===== src/rtl/counter_sched_pkg.sv =====
// Shared types and constants for the counter scheduler.
package counter_sched_pkg;

  localparam int DEF_WIDTH = 5;

  typedef enum logic [2:0] {
    IDLE    = 3'd0,
    LOAD    = 3'd1,
    RUN     = 3'd2,
    CAPTURE = 3'd3,
    RESP    = 3'd4
  } state_t;

  // Index width for n requesters; never narrower than one bit.
  function automatic int id_width(input int n);
    return (n > 1) ? $clog2(n) : 1;
  endfunction

endpackage


===== src/rtl/rr_arbiter.sv =====
// Combinational round-robin arbiter: searches upward from ptr+1 with wrap
// and grants the first requesting index. The pointer lives in the caller.
module rr_arbiter #(
  parameter int N   = 2,
  parameter int IDW = 1
) (
  input  logic [N-1:0]   req,
  input  logic [IDW-1:0] ptr,
  input  logic           en,
  output logic [N-1:0]   gnt,
  output logic [IDW-1:0] idx
);

  // Priority search starting just after the last granted requester.
  always_comb begin
    logic        found;
    int unsigned pos;
    gnt   = '0;
    idx   = '0;
    found = 1'b0;
    pos   = 0;
    for (int unsigned k = 1; k <= N; k++) begin
      pos = (32'(ptr) + k) % N;
      if (en && !found && req[pos]) begin
        found    = 1'b1;
        gnt[pos] = 1'b1;
        idx      = IDW'(pos);
      end
    end
  end

endmodule


===== src/rtl/counter_sched.sv =====
// Shares one loadable up-counter between NREQ requesters: round-robin
// grant, load start value, enable for 'steps' cycles, return final count.
module counter_sched
  import counter_sched_pkg::*;
#(
  parameter int WIDTH = DEF_WIDTH,
  parameter int NREQ  = 2,
  parameter int IDW   = id_width(NREQ)
) (
  input  logic                  clk,
  input  logic                  rst_,
  input  logic [NREQ-1:0]       req_valid,
  output logic [NREQ-1:0]       req_ready,
  input  logic [NREQ*WIDTH-1:0] req_start,
  input  logic [NREQ*WIDTH-1:0] req_steps,
  output logic                  rsp_valid,
  input  logic                  rsp_ready,
  output logic [IDW-1:0]        rsp_id,
  output logic [WIDTH-1:0]      rsp_count,
  output logic                  busy,
  output logic                  ctr_load,
  output logic [WIDTH-1:0]      ctr_data,
  output logic                  ctr_enable,
  input  logic [WIDTH-1:0]      ctr_count
);

  state_t           state_q, state_d;
  logic [IDW-1:0]   ptr_q;
  logic [IDW-1:0]   id_q;
  logic [WIDTH-1:0] start_q;
  logic [WIDTH-1:0] rem_q;
  logic [IDW-1:0]   rsp_id_q;
  logic [WIDTH-1:0] rsp_count_q;

  logic [NREQ-1:0]  gnt;
  logic [IDW-1:0]   gnt_idx;
  logic             arb_en;
  logic             accept;

  // Grants are only offered in IDLE and are suppressed while reset is held.
  assign arb_en = (state_q == IDLE) && rst_;
  assign accept = |gnt;

  rr_arbiter #(
    .N   (NREQ),
    .IDW (IDW)
  ) u_arb (
    .req (req_valid),
    .ptr (ptr_q),
    .en  (arb_en),
    .gnt (gnt),
    .idx (gnt_idx)
  );

  // State register.
  always_ff @(posedge clk or negedge rst_) begin
    if (!rst_) state_q <= IDLE;
    else       state_q <= state_d;
  end

  // Next-state logic.
  always_comb begin
    state_d = state_q;
    unique case (state_q)
      IDLE:    if (accept) state_d = LOAD;
      LOAD:    state_d = (rem_q != '0) ? RUN : CAPTURE;
      RUN:     if (rem_q == WIDTH'(1)) state_d = CAPTURE;
      CAPTURE: state_d = RESP;
      RESP:    if (rsp_ready) state_d = IDLE;
      default: state_d = IDLE;
    endcase
  end

  // Output decode; ctr_data is the latched start so it holds between jobs.
  always_comb begin
    req_ready  = gnt;
    busy       = (state_q != IDLE);
    ctr_load   = (state_q == LOAD);
    ctr_enable = (state_q == RUN);
    rsp_valid  = (state_q == RESP);
    ctr_data   = start_q;
    rsp_id     = rsp_id_q;
    rsp_count  = rsp_count_q;
  end

  // Job datapath: latch request at handshake, count down steps, capture result.
  always_ff @(posedge clk or negedge rst_) begin
    if (!rst_) begin
      ptr_q       <= IDW'(NREQ - 1);
      id_q        <= '0;
      start_q     <= '0;
      rem_q       <= '0;
      rsp_id_q    <= '0;
      rsp_count_q <= '0;
    end else begin
      if (accept) begin
        ptr_q   <= gnt_idx;
        id_q    <= gnt_idx;
        start_q <= req_start[gnt_idx*WIDTH +: WIDTH];
        rem_q   <= req_steps[gnt_idx*WIDTH +: WIDTH];
      end
      if (state_q == RUN) rem_q <= rem_q - WIDTH'(1);
      if (state_q == CAPTURE) begin
        rsp_count_q <= ctr_count;
        rsp_id_q    <= id_q;
      end
    end
  end

endmodule

===== config.mk =====
export PLATFORM = asap7
export DESIGN_NAME = counter_sched
export DESIGN_NICKNAME = d
export VERILOG_FILES = /design/src/rtl/counter_sched_pkg.sv /design/src/rtl/rr_arbiter.sv /design/src/rtl/counter_sched.sv
export SDC_FILE = /design/constraint.sdc
export NUM_CORES = 1
export LEC_CHECK = 0
export ABC_AREA = 1
export ABC_CLOCK_PERIOD_IN_PS = 630
export BUFFER_PORTS_ARGS = -buffer_cell BUFx4_ASAP7_75t_R
export CORE_AREA = 1 1 9.4 8.7
export CORNER = WC
export DETAILED_ROUTE_END_ITERATION = 8
export DIE_AREA = 0 0 10.4 9.7
export GPL_ROUTABILITY_DRIVEN = 0
export PLACE_DENSITY = 0.63
export SLEW_MARGIN = 20
export SYNTH_ARGS = -nofsm -noshare
export SYNTH_HDL_FRONTEND = slang
export SYNTH_SLANG_ARGS = --single-unit

===== constraint.sdc =====
# times in ps, capacitances in fF
create_clock -name clk -period 630 [get_ports clk]
set_clock_uncertainty 15 [all_clocks]
set_input_delay 31.5 -clock clk [delete_from_list [all_inputs] [get_ports clk]]
set_output_delay 31.5 -clock clk [all_outputs]
set_load 0.5 [all_outputs]

===== asap7_excerpts/config.mk =====
# Some lines of asap7/config.mk
# A value set with ?= is a default, which the design's own settings replace.
export DONT_USE_CELLS          = *x1p*_ASAP7* *xp*_ASAP7*
export DONT_USE_CELLS          += SDF* ICG*
export IO_PLACER_H             ?= M4
export IO_PLACER_V             ?= M5
export PLACE_DENSITY ?= 0.60
export MIN_ROUTING_LAYER       ?= M2
export MIN_CLK_ROUTING_LAYER   ?= M4
export MAX_ROUTING_LAYER       ?= M7

===== asap7_excerpts/tech.lef =====
# Some lines of asap7/lef/asap7_tech_1x_201209.lef
LAYER M2
  TYPE ROUTING ;
  DIRECTION HORIZONTAL ;
  WIDTH 0.018 ;
  PITCH 0.045 0.036 ;
END M2
LAYER M3
  TYPE ROUTING ;
  DIRECTION VERTICAL ;
  PITCH 0.036 ;
  WIDTH 0.018 ;
END M3
LAYER M4
  TYPE ROUTING ;
  DIRECTION HORIZONTAL ;
  PITCH 0.048 ;
  WIDTH 0.024 ;
END M4
LAYER M5
  TYPE ROUTING ;
  DIRECTION VERTICAL ;
  PITCH 0.048 ;
  WIDTH 0.024 ;
END M5
LAYER M6
  TYPE ROUTING ;
  DIRECTION HORIZONTAL ;
  PITCH 0.064 ;
  WIDTH 0.032 ;
END M6
LAYER M7
  TYPE ROUTING ;
  DIRECTION VERTICAL ;
  PITCH 0.064 ;
  WIDTH 0.032 ;
  TYPE ROUTING ;
  DIRECTION VERTICAL ;
END M7
# Some lines of asap7/lef/asap7sc7p5t_28_R_1x_220121a.lef
SITE asap7sc7p5t
  CLASS CORE ;
  SIZE 0.054 BY 0.270 ;
END asap7sc7p5t

===== asap7_excerpts/setRC.tcl =====
# Some lines of asap7/setRC.tcl
# Resistance in kohm and capacitance in fF, per um of wire. Final timing uses extracted values instead.
set_layer_rc -layer M2 -resistance 4.62311E-02 -capacitance 1.84542E-01
set_layer_rc -layer M3 -resistance 3.63251E-02 -capacitance 1.53955E-01
set_layer_rc -layer M4 -resistance 2.03083E-02 -capacitance 1.89434E-01
set_layer_rc -layer M5 -resistance 1.93005E-02 -capacitance 1.71593E-01
set_layer_rc -layer M6 -resistance 1.18619E-02 -capacitance 1.76146E-01
set_layer_rc -layer M7 -resistance 1.25311E-02 -capacitance 1.47030E-01
set_wire_rc -signal -resistance 3.23151E-02 -capacitance 1.73323E-01
set_wire_rc -clock -resistance 5.13971E-02 -capacitance 1.44549E-01

===== asap7_excerpts/cells.lib =====
/* An excerpt, not the whole library; the values are those that the flow read. Cells: for some kinds
   of gate, the type with the most total area after synthesis. Some cells of the worst setup path
   after synthesis are included. Some of that path's arcs have their delay table, in full. Where
   several tables fit an arc's edges, the slowest sets its delay; tables that set no delay on this
   path are left out. Further tables are examples, with their first few index points only. All files
   have the units and conditions of the first. Everything else is left out. */
/* asap7/lib/NLDM/asap7sc7p5t_INVBUF_RVT_SS_nldm_220122.lib.gz */
library (asap7sc7p5t_INVBUF_RVT_SS_nldm_211120) {
  delay_model : table_lookup;
  capacitive_load_unit (1,ff);
  leakage_power_unit : "1pW";
  time_unit : "1ps";
  voltage_unit : "1V";
  nom_temperature : 100;
  nom_voltage : 0.63;
  operating_conditions (PVT_0P63V_100C) {
    process : 1;
    temperature : 100;
    voltage : 0.63;
  }
  lu_table_template (delay_template_7x7_x1) {
    variable_1 : input_net_transition;
    variable_2 : total_output_net_capacitance;
  }
  cell (INVx1_ASAP7_75t_R) {
    area : 0.04374;
    leakage_power () {
      value : 707.158;
    }
    pin (Y) {
      direction : output;
      function : "!A";
      max_capacitance : 46.08;
      timing () {
        related_pin : "A";
        timing_sense : negative_unate;
        timing_type : combinational;
        cell_rise (delay_template_7x7_x1) {
          index_1 ("5, 10, 20, 40, 80, 160, 320");
          index_2 ("0.72, 1.44, 2.88, 5.76, 11.52, 23.04, 46.08");
          values ( \
            "9.93603, 14.6233, 23.8787, 42.3144, 79.1168, 152.711, 299.817", \
            "11.7055, 16.4251, 25.6911, 44.1006, 80.8881, 154.471, 301.598", \
            "15.21, 20.0288, 29.3156, 47.7034, 84.4857, 158.116, 305.027", \
            "20.1677, 26.8262, 36.9058, 55.3468, 92.0173, 165.379, 312.396", \
            "26.7299, 36.0015, 49.924, 70.5385, 107.323, 180.453, 327.172", \
            "35.0102, 47.861, 67.3146, 96.2208, 137.845, 211.234, 357.597", \
            "45.5214, 63.2034, 89.6068, 130.32, 188.379, 272.288, 419.513" \
          );
        }
      }
    }
    pin (A) {
      direction : input;
      capacitance : 0.578766;
    }
  }
}
/* asap7/lib/NLDM/asap7sc7p5t_OA_RVT_SS_nldm_211120.lib.gz */
library (asap7sc7p5t_OA_RVT_SS_nldm_211120) {
  lu_table_template (delay_template_7x7_x1) {
    variable_1 : input_net_transition;
    variable_2 : total_output_net_capacitance;
  }
  power_lut_template (power_template_7x7_x1) {
    variable_1 : input_transition_time;
    variable_2 : total_output_net_capacitance;
  }
  cell (OAI21x1_ASAP7_75t_R) {
    area : 0.11664;
    leakage_power () {
      value : 1909.21;
    }
    pin (Y) {
      direction : output;
      function : "(!A1 * !A2) + (!B)";
      max_capacitance : 46.08;
      timing () {
        related_pin : "B";
        timing_sense : negative_unate;
        timing_type : combinational;
        when : "(!A1 * A2)";
        cell_rise (delay_template_7x7_x1) {
          index_1 ("5, 10, 20, 40, 80, 160, 320");
          index_2 ("0.72, 1.44, 2.88, 5.76, 11.52, 23.04, 46.08");
          values ( \
            "8.19309, 10.6471, 15.4318, 24.8415, 43.4322, 80.3532, 154.138", \
            "10.0021, 12.4443, 17.2734, 26.6699, 45.2691, 82.1106, 155.905", \
            "13.127, 16.0985, 20.9088, 30.3401, 48.9148, 85.7386, 159.617", \
            "17.3281, 21.4782, 27.9025, 37.7898, 56.5249, 93.3597, 166.807", \
            "22.5273, 28.4069, 37.5461, 51.2348, 71.7405, 108.416, 181.954", \
            "29.4795, 37.3772, 49.853, 68.9782, 97.3954, 139.059, 212.137", \
            "37.8437, 48.1842, 65.2948, 91.8773, 131.752, 189.849, 273.82" \
          );
        }
      }
      internal_power () {
        related_pin : "B";
        when : "(!A1 * A2)";
        rise_power (power_template_7x7_x1) {
          index_1 ("5, 10");
          index_2 ("0.72, 1.44");
          values ( \
            "0.260313, 0.26357", \
            "0.255686, 0.258936" \
          );
        }
      }
    }
    pin (A1) {
      direction : input;
      capacitance : 1.02824;
    }
    pin (A2) {
      direction : input;
      capacitance : 0.874367;
    }
    pin (B) {
      direction : input;
      capacitance : 1.16756;
    }
  }
}
/* asap7/lib/NLDM/asap7sc7p5t_SEQ_RVT_SS_nldm_220123.lib */
library (asap7sc7p5t_SEQ_RVT_SS_nldm_220123) {
  power_lut_template (passive_power_template_7x1) {
    variable_1 : input_transition_time;
  }
  cell (DFFASRHQNx1_ASAP7_75t_R) {
    area : 0.37908;
    leakage_power () {
      value : 4004.39;
    }
    pin (QN) {
      direction : output;
      function : "IQN";
      max_capacitance : 46.08;
    }
    pin (CLK) {
      direction : input;
      capacitance : 0.433982;
      internal_power () {
        when : "(!D * !RESETN * !SETN * !QN)";
        rise_power (passive_power_template_7x1) {
          index_1 ("5, 10");
          values ( \
            "0.212268, 0.210696" \
          );
        }
      }
    }
    pin (D) {
      direction : input;
      capacitance : 0.527811;
    }
    pin (RESETN) {
      direction : input;
      capacitance : 0.704025;
    }
    pin (SETN) {
      direction : input;
      capacitance : 1.02641;
    }
    ff (IQN,IQNN) {
      clear : "!SETN";
      clocked_on : "CLK";
      next_state : "!D";
      preset : "!RESETN";
    }
  }
}
/* asap7/lib/NLDM/asap7sc7p5t_SIMPLE_RVT_SS_nldm_211120.lib.gz */
library (asap7sc7p5t_SIMPLE_RVT_SS_nldm_211120) {
  cell (NAND3x1_ASAP7_75t_R) {
    area : 0.16038;
    leakage_power () {
      value : 1108.92;
    }
    pin (Y) {
      direction : output;
      function : "(!A) + (!B) + (!C)";
      max_capacitance : 46.08;
    }
    pin (A) {
      direction : input;
      capacitance : 1.2053;
    }
    pin (B) {
      direction : input;
      capacitance : 1.17111;
    }
    pin (C) {
      direction : input;
      capacitance : 1.11928;
    }
  }
}

# Yosys cells after proc, flatten, opt, wreduce, memory -nomap -nowiden
# Cells that the tools add are included.
[op_classes]
reduce_logical = 13
n_eq_ne = 8
n_div = 0
n_mux = 20
add_sub_neg = 3
bitwise_logic = 1
n_lt_le_gt_ge = 4
shifts = 2
mul = 1
[op_table]
columns = ["op", "n"]
rows = [
  ["$shiftx A10 B5 Y5", 2],
  ["$pmux W3 S5", 1],
  ["$mux W1", 10],
  ["$mux W5", 2],
  ["$mux W3", 3],
  ["$eq A3 B2 Y1 const B", 2],
  ["$logic_and A1 B1 Y1", 6],
  ["$eq A5 B1 Y1 const B", 1],
  ["$reduce_bool A5 Y1", 1],
  ["$sub A5 B1 Y5 const B", 1],
  ["$lt A1 B2 Y1 const B", 2],
  ["$mul A1 B3 Y4 const B", 1],
  ["$mux W2", 2],
  ["$ne A2 B1 Y1 const B", 2],
  ["$eq A3 B1 Y1 const B", 1],
  ["$eq A3 B3 Y1 const B", 1],
  ["$logic_not A3 Y1", 1],
  ["$reduce_and A3 Y1", 1],
  ["$reduce_bool A3 Y1", 1],
  ["$add A1 B1 Y1 const B", 2],
  ["$demux W1 S1", 2],
  ["$ge A1 B1 Y1 const B", 2],
  ["$ne A2 B2 Y1 const B", 1],
  ["$or A2 B2 Y2", 1],
  ["3 further kinds", 3],
]
[word_totals]
output_inout_bits = 17
input_bits = 30
elab_cells = 59
ram_bits = 0
rom_bits = 0
mem_count = 0
latchBits = 0
ff_bits = 21

# Depth between registers and ports, before layout
[logic_depth]
ltp_word = 13
depth_mapped = 6

# Modules after synthesis
# A second synthesis with hierarchy kept.
[hier_totals]
cells_unflattened = 154
area_unflattened_um2 = 21.258
[by_module_without_submodules]
columns = ["module", "seq_area_each_um2", "area_each_um2", "cells_each", "n_inst"]
rows = [
  ["counter_sched", 7.961, 20.354, 146, 1],
  ["rr_arbiter", 0.000, 0.904, 8, 1],
]

# Least setup slack after synthesis
# No wires, ideal clock.
[synth_timing]
kind = "register -> register"
startpoint = "register state_q[0]"
endpoint = "register rem_q[4]"
arrival_ps = 340.4
path_stages_with_launch = 7
path_buffers = 1
slack_ps = 237.4
cell_sequence = "DFFASRHQNx1 INVx1 NOR3x2 OAI21x1 BUFx6f NAND3x1 OAI21x1"
[synth_between]
elab_chain_len = 12
elab_cells_between_ends = 19
cone_classes = "1 x mul; 1 x eq/ne; 1 x shift; 7 x mux; 1 x bitwise; 8 x reduce/logical"
[synth_rtl]
columns = ["element", "line_no", "source"]
rows = [
  ["start: declaration", "counter_sched.sv:27", "state_t state_q, state_d;"],
  ["start signal: assignment", "counter_sched.sv:58", "else state_q <= state_d;"],
  ["$logic_not A3 Y1", "counter_sched.sv:41", "assign arb_en = (state_q == IDLE) && rst_;"],
  ["$logic_and A1 B1 Y1", "counter_sched.sv:41", ""],
  ["$logic_and A1 B1 Y1", "rr_arbiter.sv:24", "if (en && !found && req[pos]) begin"],
  ["$mux W1", "rr_arbiter.sv:24", ""],
  ["$logic_not A1 Y1", "rr_arbiter.sv:24", ""],
  ["$logic_and A1 B1 Y1 (2 in series)", "rr_arbiter.sv:24", ""],
  ["$mux W1", "rr_arbiter.sv:24", ""],
  ["$mul A1 B3 Y4", "counter_sched.sv:100", "rem_q <= req_steps[gnt_idx*WIDTH +: WIDTH];"],
  ["$shiftx A10 B5 Y5", "counter_sched.sv:100", ""],
  ["$mux W5", "counter_sched.sv:96", "if (accept) begin"],
  ["$mux W5", "counter_sched.sv:102", "if (state_q == RUN) rem_q <= rem_q - WIDTH'(1);"],
  ["end signal: assignment", "counter_sched.sv:100", ""],
  ["end signal: assignment", "counter_sched.sv:102", ""],
  ["end: declaration", "counter_sched.sv:31", "logic [WIDTH-1:0] rem_q;"],
]
# Several ways; a longest one is shown, not always the timed one. The select of a mux whose other input is x is not followed.
# A chain may end at the register's enable or synchronous reset.

# Worst setup path after layout
[layout_timing]
startpoint = "register state_q[1]"
endpoint = "output port req_ready[1]"
[layout_between]
elab_chain_len = 8
elab_cells_between_ends = 10
cone_classes = "3 x mux; 1 x bitwise; 6 x reduce/logical"
[layout_rtl]
columns = ["element", "line_no", "source"]
rows = [
  ["$logic_not A3 Y1 (*)", "counter_sched.sv:41", ""],
  ["$logic_and A1 B1 Y1 (*)", "counter_sched.sv:41", ""],
  ["$logic_and A1 B1 Y1", "rr_arbiter.sv:24", ""],
  ["$mux W1", "rr_arbiter.sv:24", ""],
  ["$logic_not A1 Y1", "rr_arbiter.sv:24", ""],
  ["$logic_and A1 B1 Y1 (2 in series)", "rr_arbiter.sv:24", ""],
  ["$mux W2 (*)", "rr_arbiter.sv:24", ""],
  ["end: declaration", "counter_sched.sv:13", "output logic [NREQ-1:0] req_ready,"],
]
# Every way passes the cells marked *; elsewhere a longest branch is shown, timed or not.

# The excerpt's cells in the synthesized netlist
[synth_cells_by_type]
columns = ["cell_type", "n", "total_area_um2"]
rows = [
  ["DFFASRHQNx1", 21, 7.961],
  ["OAI21x1", 28, 3.266],
  ["NAND3x1", 11, 1.764],
  ["INVx1", 35, 1.531],
  ["other types (21)", 68, 6.751],
  ["total", 163, 21.272],
]

# Slew, load and delay along the worst setup path after synthesis
# No wires, ideal clock.
[synth_path_start]
kind = "register -> register"
launch_clock_arrival_ps = 0.0
[synth_arcs]
columns = ["cell_type", "pins", "edges", "input_slew_ps", "fanout", "load_fF", "arc_delay_ps", "t_out_ps"]
rows = [
  ["DFFASRHQNx1", "CLK to QN", "rise to fall", 0.0, 4, 2.94, 102.5, 102.5],
  ["INVx1", "A to Y", "fall to rise", 60.7, 3, 4.64, 55.6, 158.1],
  ["NOR3x2", "B to Y", "rise to fall", 77.2, 6, 6.54, 53.4, 211.4],
  ["OAI21x1", "B to Y", "fall to rise", 55.6, 5, 5.70, 42.8, 254.2],
  ["BUFx6f", "A to Y", "rise to rise", 98.7, 10, 9.95, 54.1, 308.3],
  ["NAND3x1", "A to Y", "rise to fall", 32.1, 1, 1.17, 19.1, 327.4],
  ["OAI21x1", "B to Y", "fall to rise", 23.4, 1, 0.53, 13.0, 340.4],
]
[synth_path_end]
arrival_ps = 340.4
required_time_ps = 577.8
slack_ps = 237.4

==> metrics.txt <==
Mean Syn Cell Area=0.1305 µm²; status=complete, no violations; final setup vio count=0; min-delay worst type=in -> reg; grt ovf=0; CTS tree=built; GRT Total Usage=approximately 5.3%; cts bufs inserted=3; Die Y=between 9 and 10 µm; Final Cycle Share=~80%; Total Power=between 200 and 250 µW; Slew headroom=between 40 and 50%; largest buffer count on any clock path=2; fill cell count=around 340; post-DR wirelength/cell=1.329 µm; antenna cells=0; Startpoint Class=flip-flop; Setup TNS=0 ps; Clock Sinks=21; Finished Core Util=a little under half; synthesized instance count=163; WS Path Type=reg -> out; DIE AREA=roughly 100 µm²; Power Density=between 7000 and 8000 mW/mm²; Final #Nets=282; die width=about 10 µm; largest net degree at the start of global routing=22; # H-tree levels=1; grt M2 use=between 10 and 15%; CP Data Arrival Time=around 450 ps; max-slew violation count=0; DRT iter0 DRCs=16; starting density of the core=approximately 34%; routed vias/inst=5.270; share of post-route cells with drive strength above 1=around 34%; Ports=47; layer with the highest usage=M2; antenna viol nets, final=0; Pre-Repair DR Iteration Count=2; Max Clk Rate=2.012 GHz; warnings from Yosys=1; first-pass GRT wire length=around 700 µm; Place WS=about 140 ps; CP Data Required Time=584 ps; std cell rows=28; Worst VDD drop=about 1.5 mV; M4 Usage GRT=2.657%; Worst-Margin Slew=170.1 ps; Hold Vio Cnt, Final=0; Core Box Area=about 63 µm²; M3 GRT Util=under 10%; maxcap violations=0; Vias=~1600; synthesis-to-layout area growth=42.63%; detailed-route DRC error count=0; DPL Wire Length=about 320 µm; Netlist Area Pre-Place=21.27 µm²; CTS clock-pin slew for the worst setup and hold paths=57 ps; Clock Latency Late Sink=around 70 ps; final WL=408 µm; Lkg Pwr=around 300 nW; Final Critical Period=slightly below 500 ps; crit end category=primary output; Yosys reg bits=21; vias in the first global route=1584; sequential share of the synthesized area=37.42%; Netlist cell types=25; RSZ-0062 raised after global routing=false; I/O Buffers=46; CP max FO=8; Setup Fix Bufs, Post-CTS=0; final setup margin=roughly 130 ps; clock root buffer master=BUFx2
final cells by class:
| class | count | area, µm² | area share (%) |
|---|---|---|---|
| Multi-Input combinational cell | 98 | 11.08 | 36.52 |
| Clock buffer | 4 | 0.4228 | 1.394 |
| Sequential cell | 21 | 7.961 | 26.24 |
| Tap cell | 56 | 1.633 | 5.382 |
| Inverter | 38 | 1.750 | 5.766 |
| Tie cell | 21 | 0.9185 | 3.027 |
| Timing Repair Buffer | 69 | 6.576 | 21.67 |
through the flow:
stage          std cells  instance area (µm²)  hold WS, ps
2_1_floorplan        183                22.15       -26.34
3_3_place_gp         280                28.04        41.13
3_5_place_dp         280                28.04        41.42
4_1_cts              302                29.77        1.236
5_1_grt              307                30.34       0.3755
6_report             307                30.34        3.048
path summary, 6_finish.rpt:
check | from | to | slack [ps] | cells after the start
min reg2reg | id_q | id_q | 84 | 2
max reg2reg | state_q[0] | ctr_data[0] | 179 | 7
min in group asynchronous | rst_ | rsp_count[1] | 24 | 3
max | state_q[1] | req_ready[1] | 133 | 5
max in group asynchronous | rst_ | ptr_q | 493 | 3
min | req_steps[0] | rem_q[0] | 3 | 5
report_power, final:
part	internal, mW	total [mW]	switching (mW)
Sequential	0.0520	0.0639	0.0118
Clock	0.00906	0.0187	0.00962
Combinational	0.0656	0.137	0.0709
Total	0.127	0.219	0.0924
registers in the layout (all words and copies together) (netlist names):
register,cells
ctr_data,5
rem_q,5
rsp_count,5
state_q,3
id_q,1
ptr_q,1
rsp_id,1
Yosys cell counts:
library cell / number / area, µm²
AND3x1: 4 / 0.3499
OAI21x1: 28 / 3.266
XOR2x2: 1 / 0.1604
DFFASRHQNx1: 21 / 7.961
NAND3x1: 11 / 1.764
AND2x2: 2 / 0.1750
TIEHIx1: 1 / 0.04374
INVx2: 1 / 0.05832
NAND2x2: 1 / 0.1458
NOR2x2: 1 / 0.1458
AOI21x1: 6 / 0.6998
OA21x2: 1 / 0.1021
INVx3: 1 / 0.07290
NAND2x1: 12 / 1.050
INVx1: 35 / 1.531
OR4x1: 1 / 0.1021
BUFx6f: 1 / 0.1458
NAND3x2: 1 / 0.2916
INVx4: 1 / 0.08748
BUFx2: 4 / 0.2916
AOI211x1: 1 / 0.1750
AO21x1: 9 / 0.7873
NOR2x1: 16 / 1.400
OR2x2: 2 / 0.1750
NOR3x2: 1 / 0.2916
layer usage:
metal  part of all wire [%]  routed length [µm]
M2                       38                 153
M3                       45                 185
M4                       11                  44
M5                      6.4                  26
M6                        0                   0
M7                        0                   0
cell usage in the layout (no fill, tap or decap), drive strengths merged, types with 2 or more instances in the layout:
| cell type | instances |
|---|---|
| AOI21 | 6 |
| OR2 | 2 |
| AND3 | 4 |
| AO21 | 9 |
| AND2 | 2 |
| NAND2 | 13 |
| NOR2 | 17 |
| DFFASRHQN | 21 |
| TIEHI | 21 |
| INV | 38 |
| BUF | 73 |
| NAND3 | 12 |
| OAI21 | 28 |
logic make-up (layout without fill, tap and decap cells):
| kind of cell | count (synthesis) | in the layout | synth area share [%] |
|---|---|---|---|
| XOR/XNOR | 1 | 1 | 0.7539 |
| AO/OA/AOI/OAI | 45 | 45 | 23.65 |
| buffers and inverters | 43 | 111 | 10.28 |
| AND/OR/NAND/NOR | 52 | 52 | 27.69 |
| other | 1 | 21 | 0.2056 |
| flip-flops | 21 | 21 | 37.42 |
worst max-delay path, stage by stage, from the launching register on:
cell and delay, ps:
DFFASRHQNx1 135, NAND2x2 55, NOR2x2 42, NAND3x2 55
INVx3 40, BUFx4 50
what timing repair did:
| action | CTS | global route |
|---|---|---|
| hold buffers | 18 | 1 |
| gates resized for setup | 0 | 0 |
| endpoints found under the setup margin | 0 | 0 |
| endpoints found under the hold margin | 32 | 1 |
(Power assumes the default switching activity.)
